File: src/rtl/conv_pkg.sv
// Shared definitions for the convolution path: default pixel width, Q16.16
// constants and the pixel/window payload types.
package conv_pkg;

  localparam int unsigned DATA_W_DFLT = 32;
  localparam int unsigned FRAC_BITS   = 16;
  localparam int unsigned WIN_TAPS    = 9;

  typedef logic [DATA_W_DFLT-1:0] pixel_t;
  typedef pixel_t [WIN_TAPS-1:0]  win_t;

  localparam pixel_t ONE = DATA_W_DFLT'(32'h0001_0000);

endpackage

File: src/rtl/conv_line_buffer.sv
// Two-row line buffer for the 3x3 window generator.
// Ports:
//   i_clk    - clock
//   i_we     - write enable (one pixel accepted)
//   i_addr   - column address, shared by read and write
//   i_wdata  - incoming pixel, written into row tap 0
//   o_tap0_c - previous row at i_addr (combinational read)
//   o_tap1_c - row before that at i_addr (combinational read)
module conv_line_buffer
  import conv_pkg::*;
#(
  parameter int unsigned DEPTH = 8,
  parameter int unsigned DW    = DATA_W_DFLT,
  localparam int unsigned AW   = (DEPTH > 1) ? $clog2(DEPTH) : 1
) (
  input  logic          i_clk,
  input  logic          i_we,
  input  logic [AW-1:0] i_addr,
  input  logic [DW-1:0] i_wdata,
  output logic [DW-1:0] o_tap0_c,
  output logic [DW-1:0] o_tap1_c
);

  // Contents are intentionally not reset; the row counter gates their use.
  logic [DW-1:0] r_mem0 [DEPTH];
  logic [DW-1:0] r_mem1 [DEPTH];

  assign o_tap0_c = r_mem0[i_addr];
  assign o_tap1_c = r_mem1[i_addr];

  // Read-before-write: tap 0 cascades into tap 1 at the same column.
  always_ff @(posedge i_clk) begin
    if (i_we) begin
      r_mem1[i_addr] <= r_mem0[i_addr];
      r_mem0[i_addr] <= i_wdata;
    end
  end

endmodule

File: src/rtl/conv_window_gen.sv
// Streaming 3x3 window generator ("valid" convolution, no padding).
// Ports:
//   clk, rst                - clock, synchronous active-high reset
//   in_valid/in_ready       - raster pixel stream handshake
//   in_data, in_last        - pixel word and end-of-frame marker
//   out_valid/out_ready     - window handshake
//   out_w0..out_w8          - window, row-major, out_w8 = newest pixel
//   out_last                - final window of the frame
//   err_last                - sticky in_last position mismatch
module conv_window_gen
  import conv_pkg::*;
#(
  parameter int unsigned DATA_W = DATA_W_DFLT,
  parameter int unsigned IMG_W  = 8,
  parameter int unsigned IMG_H  = 8
) (
  input  logic              clk,
  input  logic              rst,
  input  logic              in_valid,
  output logic              in_ready,
  input  logic [DATA_W-1:0] in_data,
  input  logic              in_last,
  output logic              out_valid,
  input  logic              out_ready,
  output logic [DATA_W-1:0] out_w0,
  output logic [DATA_W-1:0] out_w1,
  output logic [DATA_W-1:0] out_w2,
  output logic [DATA_W-1:0] out_w3,
  output logic [DATA_W-1:0] out_w4,
  output logic [DATA_W-1:0] out_w5,
  output logic [DATA_W-1:0] out_w6,
  output logic [DATA_W-1:0] out_w7,
  output logic [DATA_W-1:0] out_w8,
  output logic              out_last,
  output logic              err_last
);

  localparam int unsigned COL_W = $clog2(IMG_W);
  localparam int unsigned ROW_W = $clog2(IMG_H);
  localparam logic [COL_W-1:0] COL_MAX = COL_W'(IMG_W - 1);
  localparam logic [ROW_W-1:0] ROW_MAX = ROW_W'(IMG_H - 1);

  logic [COL_W-1:0]         r_col;
  logic [ROW_W-1:0]         r_row;
  logic [8:0][DATA_W-1:0]   r_win;
  logic                     r_out_valid;
  logic                     r_out_last;
  logic                     r_err_last;

  logic                     w_accept;
  logic                     w_final;
  logic                     w_resync;
  logic                     w_emit;
  logic [DATA_W-1:0]        w_lb0;
  logic [DATA_W-1:0]        w_lb1;

  // Single output stage: accept whenever the window slot is free or draining.
  assign in_ready = !rst && (!r_out_valid || out_ready);
  assign w_accept = in_valid && in_ready;
  assign w_final  = (r_row == ROW_MAX) && (r_col == COL_MAX);
  // Early in_last resynchronises the frame and suppresses that pixel's window.
  assign w_resync = in_last && !w_final;
  assign w_emit   = (r_row >= ROW_W'(2)) && (r_col >= COL_W'(2)) && !w_resync;

  conv_line_buffer #(
    .DEPTH (IMG_W),
    .DW    (DATA_W)
  ) u_line_buffer (
    .i_clk    (clk),
    .i_we     (w_accept),
    .i_addr   (r_col),
    .i_wdata  (in_data),
    .o_tap0_c (w_lb0),
    .o_tap1_c (w_lb1)
  );

  // Window shift, raster counters, output qualifiers and error flag.
  always_ff @(posedge clk) begin
    if (rst) begin
      r_col       <= '0;
      r_row       <= '0;
      r_win       <= '0;
      r_out_valid <= 1'b0;
      r_out_last  <= 1'b0;
      r_err_last  <= 1'b0;
    end else if (w_accept) begin
      r_win[0] <= r_win[1];
      r_win[1] <= r_win[2];
      r_win[2] <= w_lb1;
      r_win[3] <= r_win[4];
      r_win[4] <= r_win[5];
      r_win[5] <= w_lb0;
      r_win[6] <= r_win[7];
      r_win[7] <= r_win[8];
      r_win[8] <= in_data;

      if (w_resync) begin
        r_col      <= '0;
        r_row      <= '0;
        r_err_last <= 1'b1;
      end else if (w_final) begin
        r_col <= '0;
        r_row <= '0;
        if (!in_last) begin
          r_err_last <= 1'b1;
        end
      end else if (r_col == COL_MAX) begin
        r_col <= '0;
        r_row <= r_row + ROW_W'(1);
      end else begin
        r_col <= r_col + COL_W'(1);
      end

      r_out_valid <= w_emit;
      r_out_last  <= w_emit && w_final;
    end else if (out_ready) begin
      r_out_valid <= 1'b0;
      r_out_last  <= 1'b0;
    end
  end

  assign out_valid = r_out_valid;
  assign out_last  = r_out_last;
  assign err_last  = r_err_last;
  assign out_w0    = r_win[0];
  assign out_w1    = r_win[1];
  assign out_w2    = r_win[2];
  assign out_w3    = r_win[3];
  assign out_w4    = r_win[4];
  assign out_w5    = r_win[5];
  assign out_w6    = r_win[6];
  assign out_w7    = r_win[7];
  assign out_w8    = r_win[8];

endmodule
File: config.mk
export PLATFORM = asap7
export DESIGN_NAME = conv_window_gen
export DESIGN_NICKNAME = d
export VERILOG_FILES = /design/src/rtl/conv_pkg.sv /design/src/rtl/conv_line_buffer.sv /design/src/rtl/conv_window_gen.sv
export SDC_FILE = /design/constraint.sdc
export NUM_CORES = 1
export LEC_CHECK = 0
export BUFFER_PORTS_ARGS = -buffer_cell BUFx4_ASAP7_75t_R
export CORE_ASPECT_RATIO = 1.75
export CORE_MARGIN = 2.5
export CORE_UTILIZATION = 50
export CORNER = BC
export DETAILED_ROUTE_END_ITERATION = 7
export GPL_TIMING_DRIVEN = 0
export PLACE_DENSITY = 0.73
export SYNTH_ARGS = -nofsm -noshare
export SYNTH_HDL_FRONTEND = slang
export SYNTH_SLANG_ARGS = --single-unit
export TNS_END_PERCENT = 50
File: constraint.sdc
# times in ps, capacitances in fF
create_clock -name clk -period 188 [get_ports clk]
set_input_delay 37.6 -clock clk [delete_from_list [all_inputs] [get_ports clk]]
set_output_delay 37.6 -clock clk [all_outputs]
set_load 1 [all_outputs]
# Word level (Yosys, flattened, before mapping)

Memories as Yosys holds them, arrays and structs flattened. A register that Yosys moved wholly into a read port is not among the register bits.
Cells that the tools add are included.

Bits in registers: 265
Bits in latches: 0
RAM bits: 512
ROM bits: 0
Input bits: 37
Output and inout port bits: 292
Word-level logic and storage cells: 55
Memories: 2

$add $sub $neg: 2
Multipliers: 0
Divide/modulo/power cells: 0
Order comparisons: 2
Equal/unequal tests: 3
Shifts and indexed selects: 0
Muxes and demuxes: 16
Bitwise logic cells: 0
Reduce and logical (&&, ||, !) cells: 17

Memories:

| name                 | depth | width | rd ports | clocked after Yosys merged registers in | wr ports | line                   | source |
|---|---|---|---|---|---|---|---|
| u_line_buffer.r_mem0 | 8     | 32    | 1        | 1                                       | 1        | conv_line_buffer.sv:25 | `logic [DW-1:0] r_mem0 [DEPTH];` |
| u_line_buffer.r_mem1 | 8     | 32    | 1        | 1                                       | 1        | conv_line_buffer.sv:26 | `logic [DW-1:0] r_mem1 [DEPTH];` |

Operators by type and width:

| cell                | number |
|---|---|
| $mux 3              | 8 |
| $mux 1              | 8 |
| $logic_and 1x1->1   | 7 |
| $add 3x1->3 const B | 2 |
| $eq 3x3->1 const B  | 2 |
| $ge 3x2->1 const B  | 2 |
| $logic_not 1->1     | 4 |
| $reduce_bool 2->1   | 2 |
| $reduce_and 3->1    | 1 |
| $reduce_bool 3->1   | 1 |
| $ne 2x1->1 const B  | 1 |
| $reduce_and 2->1    | 1 |
| $logic_or 1x1->1    | 1 |

# Longest topological paths before layout

Gate-level depths: netlist of run 1.

Word-level depth: 8
Gate-level depth with buffers: 8

# Cells and area by module

Synthesis of run 1 repeated with hierarchy kept, for this count alone.

Cells, all modules: 3951
Area, all modules: 508.303 um^2

Modules (own cells, without submodules):

| module           | instances | cells each | area an instance (um^2) |
|---|---|---|---|
| conv_line_buffer | 1         | 2642       | 339.962 |
| conv_window_gen  | 1         | 1309       | 168.341 |

# Worst setup path after synthesis of run 1

OpenSTA, ideal clock, no wires.

Kind: register -> register
Start point: reg r_out_valid, in the netlist out_valid
End point: mem u_line_buffer.r_mem1[1][31] in the netlist's numbering
Library setup time: 15.2 ps
Arrival time: 176.6 ps
Data required time: 172.8 ps
Setup slack: -3.8 ps
Cell stages (with the launch flop): 8
Buffers on the path: 3
Cell sequence: DFFHQNx1 OR2x2 BUFx6f AND4x1 BUFx3 AND2x4 BUFx6f AO31x2

Word-level cells in the longest chain between the ends: 6

Ends and longest elaborated chain:

| element                      | line                   | source |
|---|---|---|
| from (decl)                  | conv_window_gen.sv:46  | `logic r_out_valid;` |
| from (signal assigned)       | conv_window_gen.sv:114 | `r_out_valid <= w_emit;` |
| $logic_not 1->1              | conv_window_gen.sv:58  | `assign in_ready = !rst && (!r_out_valid \|\| out_ready);` |
| $logic_or 1x1->1             | conv_window_gen.sv:58  |  |
| $logic_and 1x1->1            | conv_window_gen.sv:58  |  |
| $logic_and 1x1->1            | conv_window_gen.sv:59  | `assign w_accept = in_valid && in_ready;` |
| $mux 1                       | conv_line_buffer.sv:33 | `if (i_we) begin` |
| $mux 1 (implied by the code) | conv_line_buffer.sv:34 | `r_mem1[i_addr] <= r_mem0[i_addr];` |
| to (decl)                    | conv_line_buffer.sv:26 |  |

No other way between the ends.

==> flow_metrics.py, run 1 <==
metrics = {
    "timing": {
        "slew_violations": 0,
        "rsz0062_at_grt": "true",
        "fmax_mhz": 4490,
        "max_slew_margin": 0.771,
        "setup_violations": 832,
        "min_period_ps": 223,
        "finalWorstSetupSlack_ps": -34.8,
        "fin_crit_sh": 1.18,
        "finalHoldViolCount": 0,
        "setup_tns_ps": -17777,
        "tightestPinTransition_ps": 73.3,
        "skew_ps": 9.61,
    },
    "synth": {
        "synth.cell_area_sq_um": 566,
        "synth.avg_cell_area_sq_um": 0.138,
        "syn_inst": 4111,
        "yosysTopAreaCellShare": 0.419,
        "ys_async_sr_fraction": 0,
        "synth-main-ff-cell": "DFFHQNx1",
        "netlist_top_cells_count": "DFFHQNx1 (812), INVx1 (581), NAND2x1 (447), OA211x2 (440), NOR2x1 (323)",
        "yosys_register_bits": 812,
        "ys_seq_area_frac": 0.419,
        "synth_top_area_cell": "DFFHQNx1",
        "ys_types": 33,
        "ys_top_cells_by_area": "DFFHQNx1 (42%), AO31x2 (13%), OA211x2 (9.1%)",
        "syn-num-nets": 4148,
        "synth_most_common_cell": "DFFHQNx1",
        "yosysWarnings": 1,
    },
    "final_layout": {
        "finalNetCount": 4657,
        "final-seq-area_sq_um": 237,
        "multi_input_area_sq_um": 266,
        "area_growth_pct": 17.3,
        "nFillCells": 5413,
        "utilization": 0.591,
        "drive_above_1_share": 0.417,
        "n_antenna_cell": 0,
    },
    "clock_network": {
        "ctsLongestPathBuffers": 3,
        "cts_made_buffers": 39,
        "clock-sinks": 812,
        "clkTransAtPathRegs_ps": 17,
        "clock-root-buffer": "BUFx16f",
        "cts-htree-levels": 2,
        "cts_tree": "done",
        "clkLatencyLatePin_ps": 75,
    },
    "floorplan": {
        "fp-row-count": 164,
        "die_w_microns": 30.4,
        "dieArea_sq_um": 1510,
        "die_h_microns": 49.5,
        "design.core.area_sq_um": 1120,
        "start_util": 0.503,
        "pin_count": 329,
    },
    "detailed_routing": {
        "drc": 0,
        "routed-wl-m3_microns": 9480,
        "vias": 40348,
        "wl_m2_microns": 5170,
        "ant_nets": 0,
        "via_per_inst": 7.97,
        "wl_per_cell_microns": 3.50,
        "dr.pass1.iters": 4,
        "highest_layer": "M7",
        "wl_m4_microns": 1710,
        "drtIter0Drc": 874,
        "routed_wl_microns": 17700,
    },
    "placed_design": {
        "post-place-ws_ps": -67.2,
        "gp_congestion": 0.633,
        "place.detailed.hpwl_microns": 13000,
        "port_buffers": 296,
    },
    "setup_path": {
        "crit_required_ps": 253,
        "crit_type": "reg -> reg",
        "end_kind": "flip-flop",
        "worstPathArrival_ps": 287,
        "worstPathMaxFanout": 8,
        "startpoint_type": "flip-flop",
    },
    "global_route": {
        "grt-ovfl-total": 0,
        "grt_pass1_wl_microns": 24000,
        "grt_max_degree": 28,
        "grt_pass1_vias": 35671,
        "grt_util_all_layers": 0.134,
    },
    "run_status": {
        "violations": "negative setup slack",
        "status": "finished with violations",
    },
    "run": {
        "max-cap-violations": 0,
    },
    "pwr": {
        "p_leak_nw": 457,
        "power_density_nw_per_um2": 26200,
        "ir_drop_mv": 13.2,
    },
    "hold_path": {
        "hold_class": "in -> reg",
    },
}
## final timing paths
kind / start / slack (ps) / end / cells after the start
worst min register to register: err_last / 41 / err_last / 1
worst min-delay path: in_data[15] / 7 / u_line_buffer.r_mem0[2][15] / 3
worst max-delay path: flip-flop / -35 / u_line_buffer.r_mem1[4][9] / 8
worst max register to register: flip-flop / -35 / u_line_buffer.r_mem1[4][9] / 8
## critical path, stage by stage, from the launching register on
cell      delay, ps
DFFHQNx1         40
BUFx6f           18
BUFx12f          17
BUFx12f          18
NAND2x1           6
OA211x2          28
OR3x2            35
BUFx6f           22
AO31x2           15
## timing repair
| action | 4_1_cts | 5_1_grt |
|---|---|---|
| setup buffers | 33 | 23 |
| resized for setup | 377 | 109 |
| cloned | 35 | 15 |
| pin swaps | 28 | 20 |
| setup endpoints to repair | 985 | 939 |
| hold endpoints to repair | 223 | 0 |
| hold buffers | 74 | 0 |
## area by class of cell
class / instances / area share
Inverter: 583 / 0.0385
Timing Repair Buffer: 472 / 0.0774
Sequential cell: 812 / 0.357
Tap cell: 411 / 0.0181
Buffer: 416 / 0.0737
Multi-Input combinational cell: 2296 / 0.401
Clock buffer: 64 / 0.0331
Clock inverter: 7 / 0.00185
## state kept, by name, summed over array words and instances, names as in the netlist, named ones only
signal and count:
r_col 3, u_line_buffer.r_mem1 256, err_last 1, out_w5 32, out_w0 32, out_w2 32
r_row 3, out_valid 1, out_w1 32, out_w8 32, out_w3 32, out_last 1
u_line_buffer.r_mem0 256, out_w7 32, out_w4 32, out_w6 32
## through the flow
step | power, mW | std cells | instance area, sq um | hold WS [ps]
after CTS | 17.3 | 5029 | 657 | 0.205
after floorplan | 10.6 | 4111 | 566 | 34.4
after detailed placement | 11.3 | 4818 | 608 | 39.4
final | 17.4 | 5061 | 664 | 6.89
after global placement | 11.3 | 4818 | 608 | 39.3
after global routing | 17.7 | 5061 | 664 | 1.97
## routing by layer
layer,vias to the layer above,GRT usage
M7,-,0.00114
M6,6,0.000122
M5,15,0.0625
M4,554,0.0368
M3,2666,0.309
M2,22489,0.237
M1,14618,-
## placed cells by master (no fill, tap or decap), drive strengths merged, types with 3 or more instances in the layout
cell type,synthesis,routed
NAND2,447,447
OAI21,4,4
OR3,161,161
AO31,317,317
OA211,440,440
AND2,76,76
AO21,263,263
BUF,420,952
INV,583,588
NOR2,324,324
AND3,129,129
OA33,3,3
OA21,75,75
OR2,3,3
AOI21,36,36
DFFHQN,812,812
AND5,7,7
AO221,3,3
## cells by family (layout without fill, tap and decap cells)
logic type / Yosys count / after routing / synth area share
buf+inv: 1003 / 1542 / 0.116
flops: 812 / 812 / 0.419
simple gates: 1152 / 1152 / 0.179
compound gates: 1144 / 1144 / 0.286
## power breakdown
part | internal (mW) | total [mW] | switching, mW | leakage [nW]
Combinational | 1.93 | 3.56 | 1.63 | 311
Sequential | 7.47 | 7.93 | 0.458 | 123
Clock | 3.49 | 5.90 | 2.41 | 23.1
(Power assumes the default switching activity.)
==> run 2, diff against run 1 <==
--- a/config.mk
+++ b/config.mk
@@ -12,7 +12,7 @@
 export CORNER = BC
 export DETAILED_ROUTE_END_ITERATION = 7
 export GPL_TIMING_DRIVEN = 0
-export PLACE_DENSITY = 0.73
+export PLACE_DENSITY = 0.7
 export SYNTH_ARGS = -nofsm -noshare
 export SYNTH_HDL_FRONTEND = slang
 export SYNTH_SLANG_ARGS = --single-unit
==> constraint.sdc (replaced) <==
# times in ps, capacitances in fF
create_clock -name clk -period 280 [get_ports clk]
set_input_delay 56 -clock clk [delete_from_list [all_inputs] [get_ports clk]]
set_output_delay 56 -clock clk [all_outputs]
set_load 1 [all_outputs]
==> run 2 against run 1 <==
Against the previous run:
- the run now ends clean
- clock power is 33% lower
- via count is 3.8% lower
- clock-buffer cell count is 6 lower
- core utilization is 2.9 points lower
- critical path depth is 2 lower
- final cell count is 3.4% lower
- global-route usage is 0.73 points lower
- worst hold slack better by 0.86 ps
- register-to-register slack better by 75 ps
- sequential power is 33% lower
- design area is 5.0% lower
- routed wire length is 6.4% lower
==> flow_metrics.py, run 2 (synthesis results as in run 1) <==
metrics = {
    "floorplan": {
        "die_w_microns": 30.4,
        "dieArea_sq_um": 1510,
        "design.core.area_sq_um": 1120,
        "pin_count": 329,
        "fp-row-count": 164,
        "die_h_microns": 49.5,
        "start_util": 0.503,
    },
    "setup_path": {
        "startpoint": "rst",
        "crit-reg2reg-launch": "out_valid",
        "end_kind": "output pin",
        "crit_required_ps": 224,
        "r2r_setup_slack_ps": 40,
        "rr_worst_depth": 7,
        "endpoint": "in_ready",
        "rr_endpoint": "out_w0[27]",
        "crit_chain": "BUFx4 -> INVx1 -> BUFx2 -> BUFx2 -> AND2x2 -> BUFx4",
        "worstPathArrival_ps": 218,
        "slowest_stage": "BUFx2",
        "crit_path_max_incr_delay_ps": 39,
        "worstPathMaxFanout": 19,
        "crit_type": "in -> out",
        "startpoint_type": "input pin",
    },
    "global_route": {
        "grt-ovfl-total": 0,
        "grt_pass1_vias": 34468,
        "grt_pass1_wl_microns": 22900,
        "grt-busiest-layer": "M3",
        "grt_max_degree": 30,
        "grt_util_m2": 0.235,
        "grt_util_all_layers": 0.127,
        "grt_use_m3": 0.299,
        "use_m4": 0.0324,
    },
    "final_layout": {
        "final_common_cell": "DFFHQNx1",
        "drive_above_1_share": 0.381,
        "n_antenna_cell": 0,
        "utilization": 0.561,
        "fin_cells": 4888,
        "finalNetCount": 4484,
        "area_growth_pct": 11.5,
        "nFillCells": 5629,
        "fin_area_sq_um": 631,
        "final_cell_mix": "DFFHQNx1 (812), INVx1 (581), NAND2x1 (447)",
        "reg.largest.list": "u_line_buffer.r_mem0: 256 flops, u_line_buffer.r_mem1: 256 flops",
    },
    "detailed_routing": {
        "wl_m2_microns": 5240,
        "routed-wl-m3_microns": 8970,
        "drtIter0Drc": 847,
        "dr.pass1.iters": 4,
        "wl_m4_microns": 1480,
        "vias": 38822,
        "routed_wl_microns": 16600,
        "via_per_inst": 7.94,
        "ant_nets": 0,
        "wl_per_cell_microns": 3.39,
        "drc": 0,
    },
    "run_status": {
        "status": "finished clean",
    },
    "clock_network": {
        "cts-htree-levels": 2,
        "cts_tree": "done",
        "clkLatencyLatePin_ps": 73,
        "cts_setup_buffers": 0,
        "cts_made_buffers": 38,
        "clock-sinks": 812,
        "ctsLongestPathBuffers": 3,
        "clkTransAtPathRegs_ps": 19,
        "clock-root-buffer": "BUFx16f",
        "cts-resized-gates": 0,
    },
    "placed_design": {
        "placed_area_sq_um": 608,
        "port_buffers": 296,
        "post-place-ws_ps": -5.27,
        "place.detailed.hpwl_microns": 13100,
        "dp.cells": 4818,
        "gp_congestion": 0.630,
    },
    "timing": {
        "skew_ps": 9.71,
        "max_slew_margin": 0.747,
        "fin_crit_sh": 0.977,
        "finalWorstSetupSlack_ps": 6.38,
        "min_period_ps": 274,
        "rsz0062_at_grt": "false",
        "setup_tns_ps": 0,
        "setup_violations": 0,
        "slew_violations": 0,
        "fmax_mhz": 3650,
        "tightestPinTransition_ps": 81.1,
        "whs_ps": 7.74,
        "finalHoldViolCount": 0,
    },
    "hold_path": {
        "min-delay-start": "in_data[31]",
        "hold_class": "in -> reg",
    },
    "pwr": {
        "p_leak_nw": 416,
        "ir_drop_mv": 9.11,
        "power.total_mw": 11.4,
        "power_density_nw_per_um2": 18100,
    },
    "run": {
        "max-cap-violations": 0,
    },
}
## run 2: cell count changes in the layout (fill, tap and decap cells not counted), moves of 12 or more
cell and delta:
NAND2x2 -31, NAND2x1 +31, BUFx4f -21, BUFx12f -54, OR3x2 -21, BUFx2 -12
BUFx6f -87, OR3x1 +21
## run 2: metal layers
layer,share of wire,vias up
M1,-,14272
M2,0.32,21865
M3,0.54,2273
M4,0.089,398
M5,0.051,7
M6,0.00012,7
M7,0.0022,-
## run 2: final cells by class
cell class	instances	area, sq um	share of cell area
timing repair buffer	297	30.3	0.0480
buffer	419	40.0	0.0635
tap	411	12.0	0.0190
clock inverter	12	1.49	0.00236
multi-input combinational	2296	263	0.417
inverter	583	25.5	0.0405
clock buffer	58	21.3	0.0338
sequential	812	237	0.375
## run 2: worst max-delay path: cells and delay by family
family	cells	cell delay [ps]
buffers and inverters	5	121
and+or+nand+nor	1	23
## run 2: report_power, final
| group | switching [mW] | internal [mW] | total, mW |
|---|---|---|---|
| Combinational | 1.02 | 1.14 | 2.16 |
| Sequential | 0.301 | 5.01 | 5.32 |
| Clock | 1.64 | 2.31 | 3.94 |
## run 2: worst min-delay path by stage
| stage | slack, ps | end | depth (start not counted) |
|---|---|---|---|
| 2_1_floorplan | 34 | err_last | 1 |
| 3_3_place_gp | 39 | err_last | 1 |
| 3_5_place_dp | 41 | err_last | 1 |
| 4_1_cts | 0.2 | out_w8[16] | 2 |
| 5_1_grt | 4 | u_line_buffer.r_mem0[1][31] | 2 |
| 6_report | 8 | u_line_buffer.r_mem0[1][31] | 2 |
## run 2: timing repair
item | 4_1_cts | 5_1_grt
setup endpoints to repair | 1 | 0
hold buffers | 1 | 0
hold endpoints to repair | 1 | 0
==> run 3, diff against run 2 <==
--- a/config.mk
+++ b/config.mk
@@ -5,6 +5,7 @@
 export SDC_FILE = /design/constraint.sdc
 export NUM_CORES = 1
 export LEC_CHECK = 0
+export ABC_AREA = 1
 export BUFFER_PORTS_ARGS = -buffer_cell BUFx4_ASAP7_75t_R
 export CORE_ASPECT_RATIO = 1.75
 export CORE_MARGIN = 2.5
@@ -15,5 +16,7 @@
 export PLACE_DENSITY = 0.7
 export SYNTH_ARGS = -nofsm -noshare
 export SYNTH_HDL_FRONTEND = slang
+export SYNTH_HIERARCHICAL = 1
+export SYNTH_MINIMUM_KEEP_SIZE = 0
 export SYNTH_SLANG_ARGS = --single-unit
 export TNS_END_PERCENT = 50
==> run 3 against run 2 <==
Against the previous run:
- worst hold slack improved by 3.0 ps
- power decreased by 0.73%
- synthesized cell count up 3.9%
- design area decreased by 0.10%
- global-route usage decreased by 0.85 points
- critical endpoint is now out_w5[2]
- largest cell class unchanged
==> flow_metrics.py, run 3 <==
metrics = {
    "run_status": {
        "status": "finished clean",
    },
    "synth": {
        "synth.cell_area_sq_um": 555,
        "synth_most_common_cell": "DFFHQNx1",
        "syn-num-nets": 4307,
        "synth-main-ff-cell": "DFFHQNx1",
        "ys_async_sr_fraction": 0,
        "yosysTopAreaCellShare": 0.425,
        "netlist_top_cells_count": "DFFHQNx1 (809), NAND2x1 (779), AO21x1 (450), OA21x2 (448), INVx1 (399)",
        "syn_inst": 4270,
        "ys_top_cells_by_area": "DFFHQNx1 (42%), NAND2x1 (12%), OA21x2 (8.2%)",
        "yosysWarnings": 33,
        "ys_types": 29,
        "yosys_register_bits": 809,
        "synth_top_area_cell": "DFFHQNx1",
        "ys_seq_area_frac": 0.425,
        "synth.avg_cell_area_sq_um": 0.130,
    },
    "final_layout": {
        "area_growth_pct": 13.4,
        "final_common_cell": "DFFHQNx1",
        "fin_cells": 5138,
        "reg.largest.list": "u_line_buffer/r_mem0: 256 flops, u_line_buffer/r_mem1: 256 flops",
        "n_antenna_cell": 0,
        "drive_above_1_share": 0.289,
        "final_cell_mix": "DFFHQNx1 (808), NAND2x1 (750), AO21x1 (450)",
        "utilization": 0.574,
        "finalNetCount": 4740,
    },
    "timing": {
        "finalHoldViolCount": 0,
        "whs_ps": 10.8,
        "setup_violations": 0,
        "fin_crit_sh": 0.988,
        "rsz0062_at_grt": "false",
        "min_period_ps": 277,
        "max_slew_margin": 0.751,
        "fmax_mhz": 3620,
        "tightestPinTransition_ps": 79.7,
        "skew_ps": 9.81,
        "finalWorstSetupSlack_ps": 3.38,
        "slew_violations": 0,
    },
    "detailed_routing": {
        "wl_m4_microns": 1070,
        "via_per_inst": 7.35,
        "dr.pass1.iters": 4,
        "routed-wl-m3_microns": 8510,
        "drc": 0,
        "wl_per_cell_microns": 2.93,
        "vias": 37748,
        "ant_nets": 0,
        "routed_wl_microns": 15000,
        "drtIter0Drc": 504,
        "wl_m2_microns": 5090,
    },
    "floorplan": {
        "die_h_microns": 49.1,
        "design.core.area_sq_um": 1100,
        "dieArea_sq_um": 1480,
        "start_util": 0.506,
        "fp-row-count": 162,
        "die_w_microns": 30.2,
        "pin_count": 329,
    },
    "setup_path": {
        "end_kind": "flip-flop",
        "worstPathArrival_ps": 331,
        "path_common_cell": "NAND2x2",
        "cp_num_buf_inv": 4,
        "critPathTopFamily": "buffers and inverters",
        "startpoint_type": "flip-flop",
        "crit_type": "reg -> reg",
        "worstPathMaxFanout": 10,
        "crit_path_max_incr_delay_ps": 52,
        "crit_required_ps": 334,
        "crit_chain": "INVx1 -> BUFx3 -> NAND2x2 -> INVx3 -> BUFx4f -> NAND3x1 -> NAND2x2 -> OR2x2 -> OAI21x1 -> AOI21x1",
        "slowest_stage": "DFFHQNx2",
    },
    "clock_network": {
        "cts-htree-levels": 2,
        "cts_tree": "done",
        "clock-root-buffer": "BUFx16f",
        "clkLatencyLatePin_ps": 72,
        "clkTransAtPathRegs_ps": 17,
        "ctsLongestPathBuffers": 3,
        "clock-sinks": 809,
        "cts_made_buffers": 38,
    },
    "global_route": {
        "grt_max_degree": 28,
        "grt-ovfl-total": 0,
        "grt_pass1_wl_microns": 21400,
        "grt_util_all_layers": 0.118,
        "grt_pass1_vias": 34154,
    },
    "pwr": {
        "p_leak_nw": 420,
        "power_density_nw_per_um2": 18000,
        "ir_drop_mv": 7.49,
    },
    "placed_design": {
        "gp_congestion": 0.592,
        "port_buffers": 326,
        "place.detailed.hpwl_microns": 11800,
        "dp.cells": 5002,
        "post-place-ws_ps": -59.4,
    },
    "hold_path": {
        "hold_class": "in -> reg",
    },
    "run": {
        "max-cap-violations": 0,
    },
}
==> run 3: cell types whose count changed after synthesis, moves of 36 or more <==
cell / before / now
OA211x2: 440 / 32
OA21x2: 75 / 448
OAI21x1: 4 / 359
NAND2x1: 447 / 779
AO31x2: 317 / 0
AO21x1: 263 / 450
INVx1: 581 / 399
OR3x1: 161 / 1
AND3x1: 129 / 1
NAND3x1: 0 / 126
AOI21x1: 36 / 135
AND2x2: 75 / 1
BUFx3: 107 / 67
NAND2x2: 0 / 36
==> run 3: metrics by stage <==
step | TNS [ps] | total power, mW | area, sq um
6_report | 0 | 11.3 | 630
5_1_grt | 0 | 11.6 | 630
4_1_cts | 0 | 11.3 | 625
3_5_place_dp | -17086 | 7.64 | 601
3_3_place_gp | -16273 | 7.63 | 601
2_1_floorplan | 0 | 7.13 | 555
==> run 3: kinds of logic after synthesis <==
logic type             share of synthesized area
flip-flops                                 0.425
AO/OA/AOI/OAI                              0.273
AND/OR/NAND/NOR                            0.224
buffers and inverters                     0.0787
==> run 3: metal layers <==
| metal | track usage | up-vias | share of wire |
|---|---|---|---|
| M7 | 0 | - | 0.00040 |
| M2 | 0.231 | 21201 | 0.34 |
| M4 | 0.0240 | 253 | 0.071 |
| M6 | 0 | 2 | 0 |
| M1 | - | 14642 | - |
| M3 | 0.287 | 1648 | 0.57 |
| M5 | 0.0208 | 2 | 0.025 |
==> run 3: layout make-up <==
class / count / area [sq um]
clock inverter: 2 / 0.146
timing repair buffer: 395 / 39.4
buffer: 304 / 25.7
multi-input combinational: 2744 / 277
inverter: 411 / 18.2
fill: 5972 / 468
clock buffer: 67 / 21.3
sequential: 809 / 236
tap: 406 / 11.8
==> run 3: worst paths after layout <==
| kind | startpoint | end | slack (ps) | cells past startpoint |
|---|---|---|---|---|
| worst max register to register | r_col[1] | out_w5[2] | 3 | 10 |
| worst min-delay path | in_data[24] | u_line_buffer/r_mem0[4][24] | 11 | 2 |
| worst max-delay path | r_col[1] | out_w5[2] | 3 | 10 |
| worst min register to register | out_w8[18] | out_w8[18] | 36 | 1 |
==> run 3: worst register-to-register path, stage delays in order (launching register included) <==
cell and delay, ps:
DFFHQNx2 52, INVx1 14, BUFx3 21, NAND2x2 19
INVx3 25, BUFx4f 30, NAND3x1 23, NAND2x2 26
OR2x2 28, OAI21x1 11, AOI21x1 14
==> run 3: where the power goes <==
part           internal, mW  switching, mW
Combinational          1.02           1.20
Sequential             5.05          0.290
Clock                  2.23           1.54
==> run 3: timing repair <==
item                                   CTS  global route
cloned                                   0             0
setup buffers                            7            57
resized for setup                       43             6
pin swaps                                5            13
hold buffers                             5             0
setup endpoints to repair              253           173
endpoints found under the hold margin    4             0
